Note: the PDK is modified. The flow below ran on IHP SG13G2 with a modified .lib file, in which the cells' delays, pin capacitances and power were randomly rescaled. The results are therefore not those of the original IHP SG13G2. The other PDK files (.lef, .gds, wire RC) are unchanged.

[src/rtl/seq_multiplier_pkg.sv]
// Shared types and helpers for the iterative shift-add multiplier.
//   state_e : controller states IDLE -> BUSY -> FIN -> DONE
//   abs_op  : magnitude of a w-bit operand, two's complement when is_signed=1
package seq_multiplier_pkg;

  // Widest operand abs_op can handle; callers zero-extend into this width.
  localparam int unsigned ABS_MAX_W = 64;

  typedef enum logic [1:0] {
    IDLE = 2'd0,
    BUSY = 2'd1,
    FIN  = 2'd2,
    DONE = 2'd3
  } state_e;

  // |x| over the low w bits of x. A negative value is negated modulo 2^w, so the
  // most negative value maps onto itself, which is the correct unsigned magnitude.
  function automatic logic [ABS_MAX_W-1:0] abs_op(input logic [ABS_MAX_W-1:0] x,
                                                  input int unsigned          w,
                                                  input logic                 is_signed);
    logic [ABS_MAX_W-1:0] mask;
    logic [ABS_MAX_W-1:0] val;
    logic                 is_neg;
    mask   = (w >= ABS_MAX_W) ? '1 : ((ABS_MAX_W'(1) << w) - ABS_MAX_W'(1));
    val    = x & mask;
    is_neg = (w != 0) && (|(val & (ABS_MAX_W'(1) << (w - 1))));
    if (is_signed && is_neg) begin
      val = (~val + ABS_MAX_W'(1)) & mask;
    end
    return val;
  endfunction

endpackage

[src/rtl/mul_operand_abs.sv]
// Operand conditioning for seq_multiplier: converts both operands to magnitudes
// and computes the sign of the product.
//   in_a, in_b : raw operands (WIDTH bits)
//   in_signed  : 1 = two's complement operands, 0 = unsigned
//   abs_a      : |in_a|
//   abs_b      : |in_b|
//   neg        : product must be negated; forced low when either operand is zero
module mul_operand_abs
  import seq_multiplier_pkg::*;
#(
  parameter int unsigned WIDTH = 8
) (
  input  logic [WIDTH-1:0] in_a,
  input  logic [WIDTH-1:0] in_b,
  input  logic             in_signed,
  output logic [WIDTH-1:0] abs_a,
  output logic [WIDTH-1:0] abs_b,
  output logic             neg
);

  assign abs_a = WIDTH'(abs_op(ABS_MAX_W'(in_a), WIDTH, in_signed));
  assign abs_b = WIDTH'(abs_op(ABS_MAX_W'(in_b), WIDTH, in_signed));

  // A zero operand never yields a negative result, so there is no -0 to resolve.
  assign neg = in_signed & (in_a[WIDTH-1] ^ in_b[WIDTH-1]) & (|in_a) & (|in_b);

endmodule

[src/rtl/seq_multiplier.sv]
// Iterative shift-add multiplier, WIDTH x WIDTH -> 2*WIDTH, one partial product
// per clock, signed or unsigned per operation, one operation in flight.
// Optional feature macro: SEQ_MULTIPLIER_EARLY_TERM_EN -- when defined, BUSY ends
// as soon as the remaining multiplier bits are all zero (minimum one step).
//   clk       : clock, rising edge
//   rst       : asynchronous, active-high reset
//   in_a      : multiplicand
//   in_b      : multiplier
//   in_signed : 1 = two's complement operands
//   in_vld    : operands valid
//   in_rdy    : block can accept operands (combinational)
//   res       : product, held while res_vld=1
//   res_vld   : product valid
//   res_rdy   : consumer accepts product
module seq_multiplier
  import seq_multiplier_pkg::*;
#(
  parameter int unsigned WIDTH = 8
) (
  input  logic               clk,
  input  logic               rst,
  input  logic [WIDTH-1:0]   in_a,
  input  logic [WIDTH-1:0]   in_b,
  input  logic               in_signed,
  input  logic               in_vld,
  output logic               in_rdy,
  output logic [2*WIDTH-1:0] res,
  output logic               res_vld,
  input  logic               res_rdy
);

  localparam int unsigned PW = 2 * WIDTH;

  state_e           state;
  logic [PW-1:0]    mcand;
  logic [PW-1:0]    acc;
  logic [WIDTH-1:0] mplier;
  logic             neg;

  logic [WIDTH-1:0] abs_a;
  logic [WIDTH-1:0] abs_b;
  logic             op_neg;
  logic             accept;
  logic             last_step;
  logic [PW-1:0]    acc_step;

  mul_operand_abs #(
    .WIDTH (WIDTH)
  ) u_operand_abs (
    .in_a      (in_a),
    .in_b      (in_b),
    .in_signed (in_signed),
    .abs_a     (abs_a),
    .abs_b     (abs_b),
    .neg       (op_neg)
  );

  // Ready in IDLE, or in DONE when the result pops on this edge (no bubble).
  // Held low during reset.
  assign in_rdy = ~rst & ((state == IDLE) | ((state == DONE) & res_rdy));
  assign accept = in_vld & in_rdy;

  // One partial product per step.
  assign acc_step = mplier[0] ? (acc + mcand) : acc;

`ifdef SEQ_MULTIPLIER_EARLY_TERM_EN
  // Last step when no set bits remain above the one consumed now.
  assign last_step = (mplier[WIDTH-1:1] == '0);
`else
  localparam int unsigned CNT_W = $clog2(WIDTH + 1);

  logic [CNT_W-1:0] cnt;

  // cnt counts completed steps; the step taken with cnt==WIDTH-1 is the last.
  assign last_step = (cnt == CNT_W'(WIDTH - 1));
`endif

  // Controller and datapath.
  always_ff @(posedge clk or posedge rst) begin
    if (rst) begin
      state   <= IDLE;
      mcand   <= '0;
      acc     <= '0;
      mplier  <= '0;
      neg     <= 1'b0;
      res     <= '0;
      res_vld <= 1'b0;
`ifndef SEQ_MULTIPLIER_EARLY_TERM_EN
      cnt     <= '0;
`endif
    end else begin
      // Operands are captured only on the accept edge (IDLE or DONE only).
      if (accept) begin
        mcand  <= PW'(abs_a);
        mplier <= abs_b;
        acc    <= '0;
        neg    <= op_neg;
`ifndef SEQ_MULTIPLIER_EARLY_TERM_EN
        cnt    <= '0;
`endif
      end

      case (state)
        IDLE: begin
          if (accept) begin
            state <= BUSY;
          end
        end
        BUSY: begin
          acc    <= acc_step;
          mcand  <= mcand << 1;
          mplier <= mplier >> 1;
`ifndef SEQ_MULTIPLIER_EARLY_TERM_EN
          cnt    <= cnt + CNT_W'(1);
`endif
          if (last_step) begin
            state <= FIN;
          end
        end
        FIN: begin
          res     <= neg ? (-acc) : acc;
          res_vld <= 1'b1;
          state   <= DONE;
        end
        DONE: begin
          if (res_rdy) begin
            res_vld <= 1'b0;
            state   <= accept ? BUSY : IDLE;
          end
        end
        default: begin
          state <= IDLE;
        end
      endcase
    end
  end

endmodule

[config.mk]
export PLATFORM = ihp-sg13g2
export DESIGN_NAME = seq_multiplier
export DESIGN_NICKNAME = d
export VERILOG_FILES = /design/src/rtl/seq_multiplier_pkg.sv /design/src/rtl/mul_operand_abs.sv /design/src/rtl/seq_multiplier.sv
export SDC_FILE = /design/constraint.sdc
export NUM_CORES = 1
export LEC_CHECK = 0
export ABC_CLOCK_PERIOD_IN_PS = 2500
export BUFFER_PORTS_ARGS = -buffer_cell sg13g2_buf_2
export CORE_MARGIN = 22
export CORE_UTILIZATION = 45
export CTS_CLUSTER_DIAMETER = 80
export DETAILED_ROUTE_END_ITERATION = 8
export GPL_ROUTABILITY_DRIVEN = 0
export LIB_FILES = /design/modified/sg13g2_stdcell_typ_1p20V_25C.lib
export PLACE_DENSITY_LB_ADDON = 0.25
export SYNTH_ARGS = -nofsm -noshare
export SYNTH_HDL_FRONTEND = slang
export SYNTH_SLANG_ARGS = --single-unit
[constraint.sdc]
create_clock -name clk -period 2.5 [get_ports clk]
set_input_delay 0.375 -clock clk [delete_from_list [all_inputs] [get_ports clk]]
set_output_delay 0.375 -clock clk [all_outputs]
set_load 0.005 [all_outputs]
[ihp-sg13g2_excerpts/config.mk]
# From ihp-sg13g2/config.mk (excerpt)
# The design's config.mk overrides what is set with ?=.
export DONT_USE_CELLS += \
sg13g2_lgcp_1 \
sg13g2_sighold \
sg13g2_slgcp_1 \
sg13g2_dfrbp_2
export IO_PLACER_V ?= Metal2
export IO_PLACER_H ?= Metal3
export MIN_ROUTING_LAYER    ?= Metal2
export MAX_ROUTING_LAYER    ?= Metal5
[ihp-sg13g2_excerpts/tech.lef]
# From ihp-sg13g2/lef/sg13g2_tech.lef (excerpt)
LAYER Metal1
  TYPE ROUTING ;
  DIRECTION HORIZONTAL ;
  PITCH 0.42 ;
  WIDTH 0.16 ;
END Metal1
LAYER Metal2
  TYPE ROUTING ;
  DIRECTION VERTICAL ;
  PITCH 0.48 ;
  WIDTH 0.20 ;
END Metal2
LAYER Metal3
  TYPE ROUTING ;
  DIRECTION HORIZONTAL ;
  PITCH 0.42 ;
  WIDTH 0.20 ;
END Metal3
LAYER Metal4
  TYPE ROUTING ;
  DIRECTION VERTICAL ;
  PITCH 0.48 ;
  WIDTH 0.20 ;
END Metal4
LAYER Metal5
  TYPE ROUTING ;
  DIRECTION HORIZONTAL ;
  PITCH 0.42 ;
  WIDTH 0.20 ;
END Metal5
# From ihp-sg13g2/lef/sg13g2_stdcell.lef (excerpt)
SITE CoreSite
  CLASS CORE ;
  SIZE 0.48 BY 3.78 ;
END CoreSite
[ihp-sg13g2_excerpts/setRC.tcl]
# From ihp-sg13g2/setRC.tcl (excerpt)
# Resistance in kohm and capacitance in pF, per um of wire. Final timing uses extracted values instead.
set_layer_rc -layer Metal2 -resistance 2.53519E-03 -capacitance 1.69121E-04
set_layer_rc -layer Metal3 -resistance 1.54329E-03 -capacitance 1.82832E-04
set_layer_rc -layer Metal4 -resistance 6.31424E-04 -capacitance 1.66454E-04
set_layer_rc -layer Metal5 -resistance 6.84051E-04 -capacitance 8.57431E-05
set_wire_rc -signal -resistance 2.07259E-03 -capacitance 1.73072E-04
set_wire_rc -clock -resistance 2.48603E-03 -capacitance 1.44812E-04
[ihp-sg13g2_excerpts/modified/cells.lib]
/* Modified .lib (not the original IHP SG13G2 values) */
/* An excerpt, not the whole library; the values are the modified ones that the flow read. It holds,
   for a selection of cell families, the type with the most instances after synthesis (run 1). Some
   cells of the worst setup path after synthesis (run 1) are included. Delay tables are given for
   some arcs of that path, cut to the rows and columns near its slews and loads. Where several
   tables fit an arc's edges, the slowest sets its delay; tables that set no delay on this path are
   left out. Further tables are examples, with their first few index points only. Everything else is
   left out. */
/* /design/modified/sg13g2_stdcell_typ_1p20V_25C.lib (modified) */
library (sg13g2_stdcell_typ_1p20V_25C) {
  delay_model : table_lookup;
  capacitive_load_unit (1,pf);
  leakage_power_unit : "1pW";
  time_unit : "1ns";
  voltage_unit : "1V";
  input_threshold_pct_fall : 50;
  input_threshold_pct_rise : 50;
  nom_voltage : 1.2;
  output_threshold_pct_fall : 50;
  output_threshold_pct_rise : 50;
  slew_lower_threshold_pct_fall : 20;
  slew_lower_threshold_pct_rise : 20;
  slew_upper_threshold_pct_fall : 80;
  slew_upper_threshold_pct_rise : 80;
  power_lut_template (POWER_7x7ds1) {
    variable_1 : input_transition_time;
    variable_2 : total_output_net_capacitance;
  }
  lu_table_template (TIMING_DELAY_7x7ds1) {
    variable_1 : input_net_transition;
    variable_2 : total_output_net_capacitance;
  }
  power_lut_template (passive_POWER_7x1ds1) {
    variable_1 : input_transition_time;
  }
  cell (sg13g2_a21oi_2) {
    area : 14.5152;
    pin (Y) {
      direction : "output";
      function : "!((A1*A2)+B1)";
      max_capacitance : 0.6;
      timing () {
        related_pin : "B1";
        timing_sense : negative_unate;
        timing_type : combinational;
        when : "(A1 * !A2)";
        cell_rise (TIMING_DELAY_7x7ds1) {
          index_1 ("0.0186, 0.0966");
          index_2 ("0.001, 0.0468, 0.078");
          values ( \
            "0.0538669, 0.237445, 0.358761", \
            "0.0885128, 0.284662, 0.406289" \
          );
        }
      }
    }
    pin (A1) {
      direction : "input";
      capacitance : 0.00430165;
      rise_capacitance : 0.004261;
      fall_capacitance : 0.00434229;
    }
    pin (A2) {
      direction : "input";
      capacitance : 0.00449941;
      rise_capacitance : 0.00456681;
      fall_capacitance : 0.00443201;
    }
    pin (B1) {
      direction : "input";
      capacitance : 0.00417368;
      rise_capacitance : 0.00427842;
      fall_capacitance : 0.00406893;
    }
  }
  cell (sg13g2_a22oi_1) {
    area : 10.8486;
    cell_leakage_power : 209.686;
    pin (Y) {
      direction : "output";
      function : "!((A1*A2)+(B1*B2))";
      max_capacitance : 0.3;
    }
    pin (A1) {
      direction : "input";
      capacitance : 0.00229667;
      rise_capacitance : 0.00227962;
      fall_capacitance : 0.00231372;
    }
    pin (A2) {
      direction : "input";
      capacitance : 0.00229081;
      rise_capacitance : 0.00232882;
      fall_capacitance : 0.0022528;
    }
    pin (B1) {
      direction : "input";
      capacitance : 0.00224802;
      rise_capacitance : 0.00234954;
      fall_capacitance : 0.00214652;
    }
    pin (B2) {
      direction : "input";
      capacitance : 0.00223139;
      rise_capacitance : 0.0022783;
      fall_capacitance : 0.00218448;
    }
  }
  cell (sg13g2_and2_1) {
    area : 9.072;
    cell_leakage_power : 251.826;
    pin (X) {
      direction : "output";
      function : "(A*B)";
      max_capacitance : 0.3;
      timing () {
        related_pin : "A";
        timing_sense : positive_unate;
        timing_type : combinational;
        cell_rise (TIMING_DELAY_7x7ds1) {
          index_1 ("0.0186, 0.0966, 0.174");
          index_2 ("0.001, 0.0234, 0.039");
          values ( \
            "0.0861867, 0.175607, 0.232421", \
            "0.128033, 0.218719, 0.275434", \
            "0.155494, 0.247254, 0.304262" \
          );
        }
      }
    }
    pin (A) {
      direction : "input";
      capacitance : 0.00185607;
      rise_capacitance : 0.00185739;
      fall_capacitance : 0.00185474;
    }
    pin (B) {
      direction : "input";
      capacitance : 0.00185137;
      rise_capacitance : 0.00189033;
      fall_capacitance : 0.0018124;
    }
  }
  cell (sg13g2_buf_1) {
    area : 7.2576;
    cell_leakage_power : 174.301;
    pin (X) {
      direction : "output";
      function : "A";
      max_capacitance : 0.3;
    }
    pin (A) {
      direction : "input";
      capacitance : 0.00176544;
      rise_capacitance : 0.00178833;
      fall_capacitance : 0.00174256;
    }
  }
  cell (sg13g2_buf_8) {
    area : 23.5872;
    pin (X) {
      direction : "output";
      function : "A";
      max_capacitance : 2.4;
      timing () {
        related_pin : "A";
        timing_sense : positive_unate;
        timing_type : combinational;
        cell_fall (TIMING_DELAY_7x7ds1) {
          index_1 ("0.0186, 0.0966, 0.174");
          index_2 ("0.001, 0.1872");
          values ( \
            "0.0945612, 0.192876", \
            "0.150297, 0.250426", \
            "0.187406, 0.290781" \
          );
        }
      }
    }
    pin (A) {
      direction : "input";
      capacitance : 0.00668131;
      rise_capacitance : 0.0067929;
      fall_capacitance : 0.00656972;
    }
  }
  cell (sg13g2_dfrbpq_1) {
    area : 48.9888;
    cell_leakage_power : 1102.71;
    pin (Q) {
      direction : "output";
      function : "IQ";
      max_capacitance : 0.3;
      timing () {
        related_pin : "CLK";
        timing_sense : non_unate;
        timing_type : rising_edge;
        cell_fall (TIMING_DELAY_7x7ds1) {
          index_1 ("0.0186, 0.0966");
          index_2 ("0.001, 0.0234");
          values ( \
            "0.172799, 0.234212", \
            "0.214921, 0.276475" \
          );
        }
      }
    }
    pin (CLK) {
      direction : "input";
      capacitance : 0.00207726;
      rise_capacitance : 0.00222701;
      fall_capacitance : 0.00190255;
      internal_power () {
        rise_power (passive_POWER_7x1ds1) {
          index_1 ("0.0186, 0.0966");
          values ( \
            "0.0141399, 0.0136454" \
          );
        }
      }
    }
    pin (D) {
      direction : "input";
      capacitance : 0.00106471;
      rise_capacitance : 0.00105715;
      fall_capacitance : 0.00107229;
    }
    pin (RESET_B) {
      direction : "input";
      capacitance : 0.00381499;
      rise_capacitance : 0.00382244;
      fall_capacitance : 0.00380879;
    }
    ff (IQ,IQN) {
      clear : "RESET_B'";
      clocked_on : "CLK";
      next_state : "D";
    }
  }
  cell (sg13g2_inv_1) {
    area : 5.4432;
    cell_leakage_power : 143.017;
    pin (Y) {
      direction : "output";
      function : "!(A)";
      max_capacitance : 0.3;
      timing () {
        related_pin : "A";
        timing_sense : negative_unate;
        timing_type : combinational;
        cell_fall (TIMING_DELAY_7x7ds1) {
          index_1 ("0.0966, 0.174, 0.3294");
          index_2 ("0.001, 0.0234");
          values ( \
            "0.0511926, 0.152027", \
            "0.0650248, 0.195945", \
            "0.0825188, 0.261664" \
          );
        }
      }
    }
    pin (A) {
      direction : "input";
      capacitance : 0.00212191;
      rise_capacitance : 0.00216021;
      fall_capacitance : 0.00208363;
    }
  }
  cell (sg13g2_mux2_1) {
    area : 18.144;
    cell_leakage_power : 317.777;
    pin (X) {
      direction : "output";
      function : "(!S*A0)+(S*A1)";
      max_capacitance : 0.3;
      timing () {
        related_pin : "A0";
        timing_sense : positive_unate;
        timing_type : combinational;
        cell_rise (TIMING_DELAY_7x7ds1) {
          index_1 ("0.0186, 0.0966");
          index_2 ("0.001, 0.0234");
          values ( \
            "0.0754296, 0.142855", \
            "0.109336, 0.177079" \
          );
        }
      }
    }
    pin (A0) {
      direction : "input";
      capacitance : 0.00272494;
      rise_capacitance : 0.00276655;
      fall_capacitance : 0.00268332;
    }
    pin (A1) {
      direction : "input";
      capacitance : 0.00282692;
      rise_capacitance : 0.00286836;
      fall_capacitance : 0.00278547;
    }
    pin (S) {
      direction : "input";
      capacitance : 0.0049493;
      rise_capacitance : 0.00499466;
      fall_capacitance : 0.00490395;
    }
  }
  cell (sg13g2_nand2_1) {
    area : 7.2576;
    cell_leakage_power : 171.428;
    pin (Y) {
      direction : "output";
      function : "!(A*B)";
      max_capacitance : 0.3;
      timing () {
        related_pin : "A";
        timing_sense : negative_unate;
        timing_type : combinational;
        cell_fall (TIMING_DELAY_7x7ds1) {
          index_1 ("0.0186, 0.0966");
          index_2 ("0.001, 0.0234");
          values ( \
            "0.0413045, 0.170075", \
            "0.0725157, 0.226871" \
          );
        }
      }
      internal_power () {
        related_pin : "B";
        rise_power (POWER_7x7ds1) {
          index_1 ("0.0186, 0.0966");
          index_2 ("0.001, 0.0234, 0.039");
          values ( \
            "0.00314577, 0.0033837, 0.00334389", \
            "0.00289975, 0.00316417, 0.00317255" \
          );
        }
      }
    }
    pin (A) {
      direction : "input";
      capacitance : 0.00239532;
      rise_capacitance : 0.00242994;
      fall_capacitance : 0.0023607;
    }
    pin (B) {
      direction : "input";
      capacitance : 0.00247184;
      rise_capacitance : 0.0025697;
      fall_capacitance : 0.00237397;
    }
  }
  cell (sg13g2_nor2_1) {
    area : 7.2576;
    cell_leakage_power : 162.53;
    pin (Y) {
      direction : "output";
      function : "!(A+B)";
      max_capacitance : 0.3;
    }
    pin (A) {
      direction : "input";
      capacitance : 0.00258458;
      rise_capacitance : 0.00256035;
      fall_capacitance : 0.0026088;
    }
    pin (B) {
      direction : "input";
      capacitance : 0.0024812;
      rise_capacitance : 0.00254385;
      fall_capacitance : 0.00241854;
    }
  }
  cell (sg13g2_nor4_2) {
    area : 21.7728;
    pin (Y) {
      direction : "output";
      function : "!(A+B+C+D)";
      max_capacitance : 0.6;
      timing () {
        related_pin : "C";
        timing_sense : negative_unate;
        timing_type : combinational;
        cell_rise (TIMING_DELAY_7x7ds1) {
          index_1 ("0.0186, 0.0966, 0.174");
          index_2 ("0.001, 0.0468");
          values ( \
            "0.13632, 0.546094", \
            "0.171596, 0.585017", \
            "0.195309, 0.621206" \
          );
        }
      }
    }
    pin (A) {
      direction : "input";
      capacitance : 0.00489505;
      rise_capacitance : 0.0048385;
      fall_capacitance : 0.00495159;
    }
    pin (B) {
      direction : "input";
      capacitance : 0.00485959;
      rise_capacitance : 0.00484484;
      fall_capacitance : 0.00487432;
    }
    pin (C) {
      direction : "input";
      capacitance : 0.00482125;
      rise_capacitance : 0.00484513;
      fall_capacitance : 0.00479737;
    }
    pin (D) {
      direction : "input";
      capacitance : 0.00470387;
      rise_capacitance : 0.00486088;
      fall_capacitance : 0.00454687;
    }
  }
  cell (sg13g2_o21ai_1) {
    area : 9.072;
    cell_leakage_power : 144.37;
    pin (Y) {
      direction : "output";
      function : "!((A1+A2)*B1)";
      max_capacitance : 0.3;
      timing () {
        related_pin : "A2";
        timing_sense : negative_unate;
        timing_type : combinational;
        cell_rise (TIMING_DELAY_7x7ds1) {
          index_1 ("0.0186, 0.0966, 0.174");
          index_2 ("0.001, 0.0234, 0.039");
          values ( \
            "0.0783683, 0.289928, 0.433806", \
            "0.117783, 0.337669, 0.482019", \
            "0.145446, 0.384305, 0.529242" \
          );
        }
      }
      internal_power () {
        related_pin : "B1";
        rise_power (POWER_7x7ds1) {
          index_1 ("0.0186, 0.0966");
          index_2 ("0.001, 0.0234");
          values ( \
            "0.0019678, 0.00256453", \
            "0.00178959, 0.00229028" \
          );
        }
      }
    }
    pin (A1) {
      direction : "input";
      capacitance : 0.00266352;
      rise_capacitance : 0.0027367;
      fall_capacitance : 0.00259035;
    }
    pin (A2) {
      direction : "input";
      capacitance : 0.00263907;
      rise_capacitance : 0.00278676;
      fall_capacitance : 0.00249139;
    }
    pin (B1) {
      direction : "input";
      capacitance : 0.00253561;
      rise_capacitance : 0.0026067;
      fall_capacitance : 0.00246452;
    }
  }
  cell (sg13g2_or2_1) {
    area : 9.072;
    cell_leakage_power : 171.194;
    pin (X) {
      direction : "output";
      function : "(A+B)";
      max_capacitance : 0.3;
    }
    pin (A) {
      direction : "input";
      capacitance : 0.0025675;
      rise_capacitance : 0.00255767;
      fall_capacitance : 0.00257732;
    }
    pin (B) {
      direction : "input";
      capacitance : 0.002389;
      rise_capacitance : 0.00244292;
      fall_capacitance : 0.00233508;
    }
  }
  cell (sg13g2_or3_2) {
    area : 14.5152;
    pin (X) {
      direction : "output";
      function : "(A+B+C)";
      max_capacitance : 0.6;
      timing () {
        related_pin : "A";
        timing_sense : positive_unate;
        timing_type : combinational;
        cell_fall (TIMING_DELAY_7x7ds1) {
          index_1 ("0.0186, 0.0966");
          index_2 ("0.001, 0.0468, 0.078");
          values ( \
            "0.235622, 0.363533, 0.421229", \
            "0.27408, 0.402824, 0.460519" \
          );
        }
      }
    }
    pin (A) {
      direction : "input";
      capacitance : 0.00268912;
      rise_capacitance : 0.00269774;
      fall_capacitance : 0.00268049;
    }
    pin (B) {
      direction : "input";
      capacitance : 0.0026224;
      rise_capacitance : 0.00265858;
      fall_capacitance : 0.00258622;
    }
    pin (C) {
      direction : "input";
      capacitance : 0.00249258;
      rise_capacitance : 0.0025948;
      fall_capacitance : 0.00239036;
    }
  }
  cell (sg13g2_xnor2_1) {
    area : 14.5152;
    cell_leakage_power : 346.685;
    pin (Y) {
      direction : "output";
      function : "!(A^B)";
      max_capacitance : 0.3;
      timing () {
        related_pin : "B";
        timing_sense : positive_unate;
        timing_type : combinational;
        when : "A";
        cell_fall (TIMING_DELAY_7x7ds1) {
          index_1 ("0.0186, 0.0966");
          index_2 ("0.001, 0.0234");
          values ( \
            "0.0740981, 0.168086", \
            "0.107077, 0.20355" \
          );
        }
      }
    }
    pin (A) {
      direction : "input";
      capacitance : 0.00483474;
      rise_capacitance : 0.00486328;
      fall_capacitance : 0.0048062;
    }
    pin (B) {
      direction : "input";
      capacitance : 0.00437595;
      rise_capacitance : 0.00439426;
      fall_capacitance : 0.00435763;
    }
  }
}
(results with the modified .lib)
The excerpt's cells in the synthesized netlist (run 1)
instances and area
  library cell                   number  area of all instances (um^2)
  o21ai_1                        75      680.4
  nand2_1                        73      529.8
  dfrbpq_1                       64      3,135.3
  xnor2_1                        33      479.0
  buf_1                          32      232.2
  inv_1                          31      168.7
  nor2_1                         30      217.7
  a22oi_1                        26      282.1
  or2_1                          5       45.4
  buf_8                          4       94.3
  and2_1                         4       36.3
  a21oi_2                        2       29.0
  nor4_2                         1       21.8
  mux2_1                         1       18.1
  or3_2                          1       14.5
  types not in the excerpt (17)  125     1,297.3
  total                          507     7,282.0

Slew, load and delay along the worst setup path after synthesis (run 1)
OpenSTA, ideal clock, no wires.

start of the path
  path type = reg-to-reg
  clock arrival at the launching flip-flop = 0.0000 ns

arc by arc
  library cell  timing arc  transitions   input transition (ns)  load capacitance (pF)  arc delay (ns)
  dfrbpq_1      CLK to Q    rise to fall  0.0000                 0.0066                 0.1780
  buf_8         A to X      fall to fall  0.0341                 0.0176                 0.1144
  or3_2         A to X      fall to fall  0.0341                 0.0121                 0.2742
  nor4_2        C to Y      fall to rise  0.0777                 0.0074                 0.2208
  nand3_1       C to Y      rise to fall  0.1907                 0.0049                 0.1764
  o21ai_1       A2 to Y     fall to rise  0.1070                 0.0090                 0.2008
  inv_1         A to Y      rise to fall  0.1786                 0.0041                 0.0837
  a21oi_2       B1 to Y     fall to rise  0.0600                 0.0094                 0.1073
  nand2_1       A to Y      rise to fall  0.0949                 0.0044                 0.0949
  xnor2_1       B to Y      fall to fall  0.0696                 0.0025                 0.1020
  o21ai_1       A2 to Y     fall to rise  0.0387                 0.0011                 0.0891

at the end point
  data arrival time = 1.6415 ns
  required time = 2.3492 ns
  setup slack = 0.7076 ns

(results with the modified .lib)
==> results.yml, run 1 <==
clock_tree:
  cts.sinks: 64
  post-cts-setup-buffers: 0
  numCtsBuffers: 17
  clk_latency_ns: 0.48
  postCtsHoldBufs: 0
  htreeDepth: 4
  cts_resized: 0
  clockRootBuffer: "buf_4"
  clock_path_buffers: 2
  clk_pin_slew_ns: 0.05
  cts_tree: "done"
run_status:
  violations: "fanout limit"
  status: "finished, violations left"
final_layout:
  fin_cells: 549
  areaGrowthSynthToFinish_pct: 7.50
  antenna_cells: 0
  nets: 572
  drive_above_1_share_pct: 11.1
synthesis:
  ys.flop_type: "dfrbpq_1"
  synthCells: 507
  yosysSeqAreaShare_pct: 43.1
  syn-num-nets: 528
  syn-cell-area_sq_um: 7280
  netlist.area_leader.share_pct: 43.1
  netlist-cell-type-count: 32
  synth_area_leaders: "dfrbpq_1, o21ai_1, nand2_1"
  synth-seq-cells: 64
  ys_warn_count: 1
  avgSynthCellArea_sq_um: 14.4
  yosysTopAreaCell: "dfrbpq_1"
power_and_ir_drop:
  power.density_nw_per_um2: 664
  p_leak_nw: 652
  ir_worst_vdd_v: 0.0117
grt:
  global_route.overflow_total: 0
  antenna_found_initial: 0
  grt_pass1_vias: 3489
  grt_max_degree: 17
  track_usage_pct: 6.22
  grt_pass1_wl_um: 21000
die:
  row_count: 33
  dieArea_sq_um: 29300
  core_area_sq_um: 15800
  tap_cells: 0
  die_h_um: 171
  die_w_um: 171
  top_level_ports: 39
  start_util_pct: 46.1
route:
  routed_wl_um: 12800
  ant_nets: 0
  firstDrtPassIters: 4
  post_drt_wl_per_cell_um: 23.3
  drc: 0
  drt_iter0_drc: 133
  avgViaCountPerCell: 6.25
  vias: 3430
timing:
  drv_slew: 0
  fin_crit_ns: 2.03
  rsz0062_at_grt: "no"
  drv_fanout: 1
  period_share_pct: 81.2
  fmax_ghz: 0.492
  slew-limit-headroom_pct: 80.1
  finalHoldViolCount: 0
  fin_skew_ns: 0.00774
  worst-slew-pin-transition_ns: 0.499
  setup_viol: 0
  fin_tns_setup_ns: 0
critical_path:
  rrSetupSlack_ns: 0.47
  crit_path_end_kind: "flip-flop"
  critical_path_arrival_ns: 2.37
  cp.required_ns: 2.84
  critical_path_class: "flip-flop to flip-flop"
  startpoint_type: "flip-flop"
  worstRegToRegCells: 8
  worstPathMaxFanout: 8
min_path:
  hold_class: "input port to flip-flop"
  worstHoldPathCells: 3
job:
  cap_viol_max_count: 0
placed_design:
  dp_cells: 532
  io_buffers: 38
  dp_hpwl_um: 10000
## kinds of logic after synthesis
family / count (synthesis) / synth area share (%)
compound gates: 141 / 19.1
simple gates: 179 / 20.8
buf+inv: 81 / 8.62
xor+xnor: 41 / 8.17
flops: 64 / 43.1
mux: 1 / 0.249
## Yosys cell counts (2+ instances only)
cell type / number
o21ai_1: 75
or4_1: 2
nor2b_1: 7
nor4_1: 4
xor2_1: 8
and2_1: 4
nor3_1: 9
xnor2_1: 33
nor2_1: 30
nand3_1: 23
buf_8: 4
nand3b_1: 2
and3_1: 2
a21oi_1: 23
or2_1: 5
dfrbpq_1: 64
nand2b_1: 8
nand4_1: 2
or3_1: 4
a22oi_1: 26
nand2_1: 73
a21oi_2: 2
buf_2: 13
inv_1: 31
a21o_1: 15
buf_1: 32
## cell usage in the layout (no fill, tap or decap)
master / Yosys / final
xnor2_1: 33 / 33
nor2b_1: 7 / 7
nand3_1: 23 / 23
buf_4: 1 / 1
o21ai_1: 75 / 75
a21oi_2: 2 / 2
nand2_1: 73 / 73
or2_1: 5 / 5
buf_2: 13 / 38
a22oi_1: 26 / 26
nor4_2: 1 / 1
and3_1: 2 / 2
inv_1: 31 / 31
nor2_2: 1 / 1
dfrbpq_1: 64 / 64
buf_8: 4 / 16
mux2_1: 1 / 1
a21o_1: 15 / 15
nand4_1: 2 / 2
nand3b_1: 2 / 2
nor4_1: 4 / 4
or4_1: 2 / 2
nor3_1: 9 / 9
or3_2: 1 / 1
buf_1: 32 / 37
nand2b_1: 8 / 8
or3_1: 4 / 4
nor2_1: 30 / 30
nor3_2: 1 / 1
xor2_1: 8 / 8
a21oi_1: 23 / 23
and2_1: 4 / 4
## cell type report
cell class,count,area [sq um]
clock buffers,17,392
inverters,31,169
repair buffers,75,613
fillers,960,7980
multi-input cells,362,3520
flip-flops and latches,64,3140
## stage by stage
step	power (mW)	setup slack, ns	utilization, %	cell area [sq um]	hold WS (ns)
after floorplan	3.79	0.708	-	7280	0.306
after global placement	4.07	0.553	47.1	7440	0.315
after detailed placement	4.11	0.435	47.1	7440	0.322
after CTS	5.22	0.458	49.5	7830	0.142
after global routing	5.48	0.204	49.5	7830	0.131
final	5.20	0.469	49.5	7830	0.164
## worst max-delay path, cell delays in order (launching register included)
cell and delay, ns:
dfrbpq_1 0.27, or3_2 0.32, nor4_2 0.26, nand3_1 0.22
o21ai_1 0.25, nand2_1 0.15, o21ai_1 0.18, xnor2_1 0.12
o21ai_1 0.11
## registers in the layout, indices dropped and copies added (netlist names)
signal and count:
mplier 8, cnt 4, acc 16, state 2, res 16, res_vld 1, mcand 16, neg 1
## path summary, 6_finish.rpt
| kind | start | endpoint |
|---|---|---|
| setup / recovery | acc[1] | res[15] |
| hold / removal | in_a[6] | mcand[6] |
| setup reg to reg | acc[1] | res[15] |
| hold reg to reg | res[11] | res[11] |
| max in group asynchronous | rst | res[4] |
| min in group asynchronous | rst | cnt[1] |
## metal layers
layer   part of all wire (%)  wire length (um)  global-route usage, %
Metal5                     0                 0                      0
Metal4                   2.2               277                      0
Metal3                    47              5950                   10.3
Metal2                    51              6560                   15.2
## power by group
part	switching, mW	total (mW)	internal (mW)
Combinational	0.654	1.43	0.781
Sequential	0.205	2.64	2.43
Clock	0.233	1.12	0.891
Note: power is estimated with default switching activity, not from simulation.
==> inputs of run 2 (changes only) <==
- ABC_AREA: default -> 1
- ABC_CLOCK_PERIOD_IN_PS: 2500 -> 1800
- clock period: 2.5 -> 1.8 ns (I/O delays scaled with it)
(results with the modified .lib)
==> run 2 against run 1 <==
Effect of this change:
- the flow finishes with violations (fanout limit, setup timing)
- worst hold slack lost 0.090 ns
- combinational power is 130% higher
- synthesized cell count down 3.0%
- highest routed layer unchanged
- critical path depth grew 11
- non-clock buffer count grew 92
- cell count rose by 23%
- clock skew decreased by 0.0039 ns
- synthesized area decreased by 7.2%
- register-to-register slack got worse by 1.1 ns
- utilization is 8.6 points higher
- critical endpoint is now res[4]
==> results.yml, run 2 <==
grt:
  antenna_found_initial: 0
  grt_max_degree: 17
  grt_pass1_wl_um: 21800
  track_usage_pct: 6.64
  global_route.overflow_total: 0
  grt_pass1_vias: 3685
synthesis:
  ys.flop_type: "dfrbpq_1"
  ys_warn_count: 1
  netlist.area_leader.share_pct: 46.4
  yosysSeqAreaShare_pct: 46.4
  synth_common_cells: "nand2_1, dfrbpq_1, inv_1, o21ai_1, nor2_1"
  syn-num-nets: 513
  avgSynthCellArea_sq_um: 13.7
  synth-seq-cells: 64
  netlist-cell-type-count: 25
  synth_area_leaders: "dfrbpq_1, nand2_1, o21ai_1"
  yosysMostFrequentCell: "nand2_1"
  yosysTopAreaCell: "dfrbpq_1"
  synthCells: 492
  syn-cell-area_sq_um: 6760
timing:
  fin_skew_ns: 0.00387
  rsz0062_at_grt: "yes"
  worst-slew-pin-transition_ns: 0.268
  timing.hold.ws_ns: 0.0740
  setup_slack_ns: -0.645
  setup_viol: 15
  drv_fanout: 1
  finalHoldViolCount: 0
  period_share_pct: 136
  slew-limit-headroom_pct: 89.3
  fmax_ghz: 0.409
  fin_crit_ns: 2.44
  fin_tns_setup_ns: -4.91
  drv_slew: 0
critical_path:
  cp.required_ns: 2.14
  startpoint_type: "flip-flop"
  critical_path_class: "flip-flop to flip-flop"
  worstPathMaxFanout: 3
  critical_path_arrival_ns: 2.78
  crit_path_end_kind: "flip-flop"
die:
  top_level_ports: 39
  die_w_um: 167
  die_h_um: 167
  core_area_sq_um: 14800
  tap_cells: 0
  start_util_pct: 45.6
  dieArea_sq_um: 27700
  row_count: 32
route:
  post_drt_wl_per_cell_um: 19.9
  drt_iter0_drc: 185
  routed_wl_um: 13500
  avgViaCountPerCell: 5.36
  vias: 3632
  ant_nets: 0
  firstDrtPassIters: 4
  drc: 0
clock_tree:
  htreeDepth: 4
  clk_latency_ns: 0.48
  clock_path_buffers: 2
  cts_tree: "done"
  postCtsHoldBufs: 0
  cts.sinks: 64
  clockRootBuffer: "buf_4"
  clk_pin_slew_ns: 0.05
  numCtsBuffers: 17
power_and_ir_drop:
  ir_worst_vdd_v: 0.0181
  total_power_mw: 8.79
  power.density_nw_per_um2: 1020
  p_leak_nw: 560
min_path:
  hold_class: "input port to flip-flop"
placed_design:
  dp_hpwl_um: 9820
  io_buffers: 38
  placed_cell_area_sq_um: 7640
final_layout:
  final_common_cell: "buf_1"
  final_cell_mix: "buf_1, nand2_1, dfrbpq_1"
  finalInstanceArea_sq_um: 8600
  antenna_cells: 0
  areaGrowthSynthToFinish_pct: 27.3
  drive_above_1_share_pct: 18.9
  nets: 686
  top_regs: "acc x16, mcand x16, res x16"
job:
  cap_viol_max_count: 0
run_status:
  violations: "fanout limit, setup timing"
  status: "finished, violations left"
==> run 2: cell types whose count changed after synthesis, moves of 9 or more <==
cell     before  now
buf_1        32   11
nand2_1      73  119
xnor2_1      33   22
buf_2        13    1
a21o_1       15    1
inv_1        31   55
a22oi_1      26    1
a21oi_1      23   37
nand3_1      23   34
nand2_2       0    9
o21ai_1      75   55
nor2_1       30   43
==> run 2: area by class of cell <==
type / instances / area [sq um]
Sequential cell: 64 / 3140
Multi-Input combinational cell: 350 / 3240
Timing Repair Buffer: 167 / 1350
Fill cell: 844 / 6200
Inverter: 65 / 379
Clock buffer: 32 / 501
==> run 2: critical path, stage by stage, from the launching register on <==
cell	delay [ns]
dfrbpq_2	0.23
nor2_2	0.10
nand3_1	0.17
buf_1	0.16
buf_1	0.12
buf_1	0.11
buf_1	0.10
buf_1	0.10
buf_1	0.10
buf_1	0.10
buf_1	0.10
buf_1	0.11
buf_1	0.10
buf_1	0.11
buf_2	0.12
buf_2	0.11
buf_1	0.10
nand2_2	0.05
xnor2_1	0.13
a21oi_2	0.10
==> run 2: cell families (layout without fill, tap and decap cells) <==
kind of cell,Yosys count,in the layout,synth area share [%]
flops,64,64,46.4
simple gates,226,226,26.9
buf+inv,78,264,7.60
xor+xnor,28,28,6.01
compound gates,96,96,13.1
==> run 2: timing repair <==
| action | CTS | global route |
|---|---|---|
| pin swaps | 13 | 12 |
| gates resized for setup | 12 | 31 |
| setup buffers | 52 | 10 |
| endpoints found under the setup margin | 19 | 37 |
| hold endpoints to repair | 0 | 0 |
==> run 2: final timing paths <==
kind / startpoint / end / slack, ns / cells past startpoint
worst max register to register: acc[0] / res[4] / -0.64 / 19
worst max-delay path: acc[0] / res[4] / -0.64 / 19
worst min-delay path: in_b[7] / mplier[7] / 0.07 / 3
max in group asynchronous: rst / res[2] / 0.92 / 4
worst min register to register: mcand[15] / mcand[15] / 0.35 / 2
min in group asynchronous: rst / mcand[1] / 0.42 / 3
==> run 2: per-layer routing <==
layer,wire length (um),GRT usage (%),vias up
Metal5,0,0,-
Metal4,498,0.243,0
Metal3,5840,10.5,78
Metal2,7180,16.5,1572
Metal1,-,-,1982
==> run 2: per-stage QoR <==
step	cells	setup slack, ns	utilization (%)
after floorplan	492	-0.390	-
after global placement	605	-0.414	51.6
after detailed placement	605	-0.484	51.6
after CTS	686	-0.481	57.7
after global routing	678	-0.809	58.1
final	678	-0.645	58.1
==> run 2: power by group <==
group / switching, mW / internal (mW)
sequential: 0.224 / 3.58
clock: 0.350 / 1.41
combinational: 1.27 / 1.95
total: 1.85 / 6.94
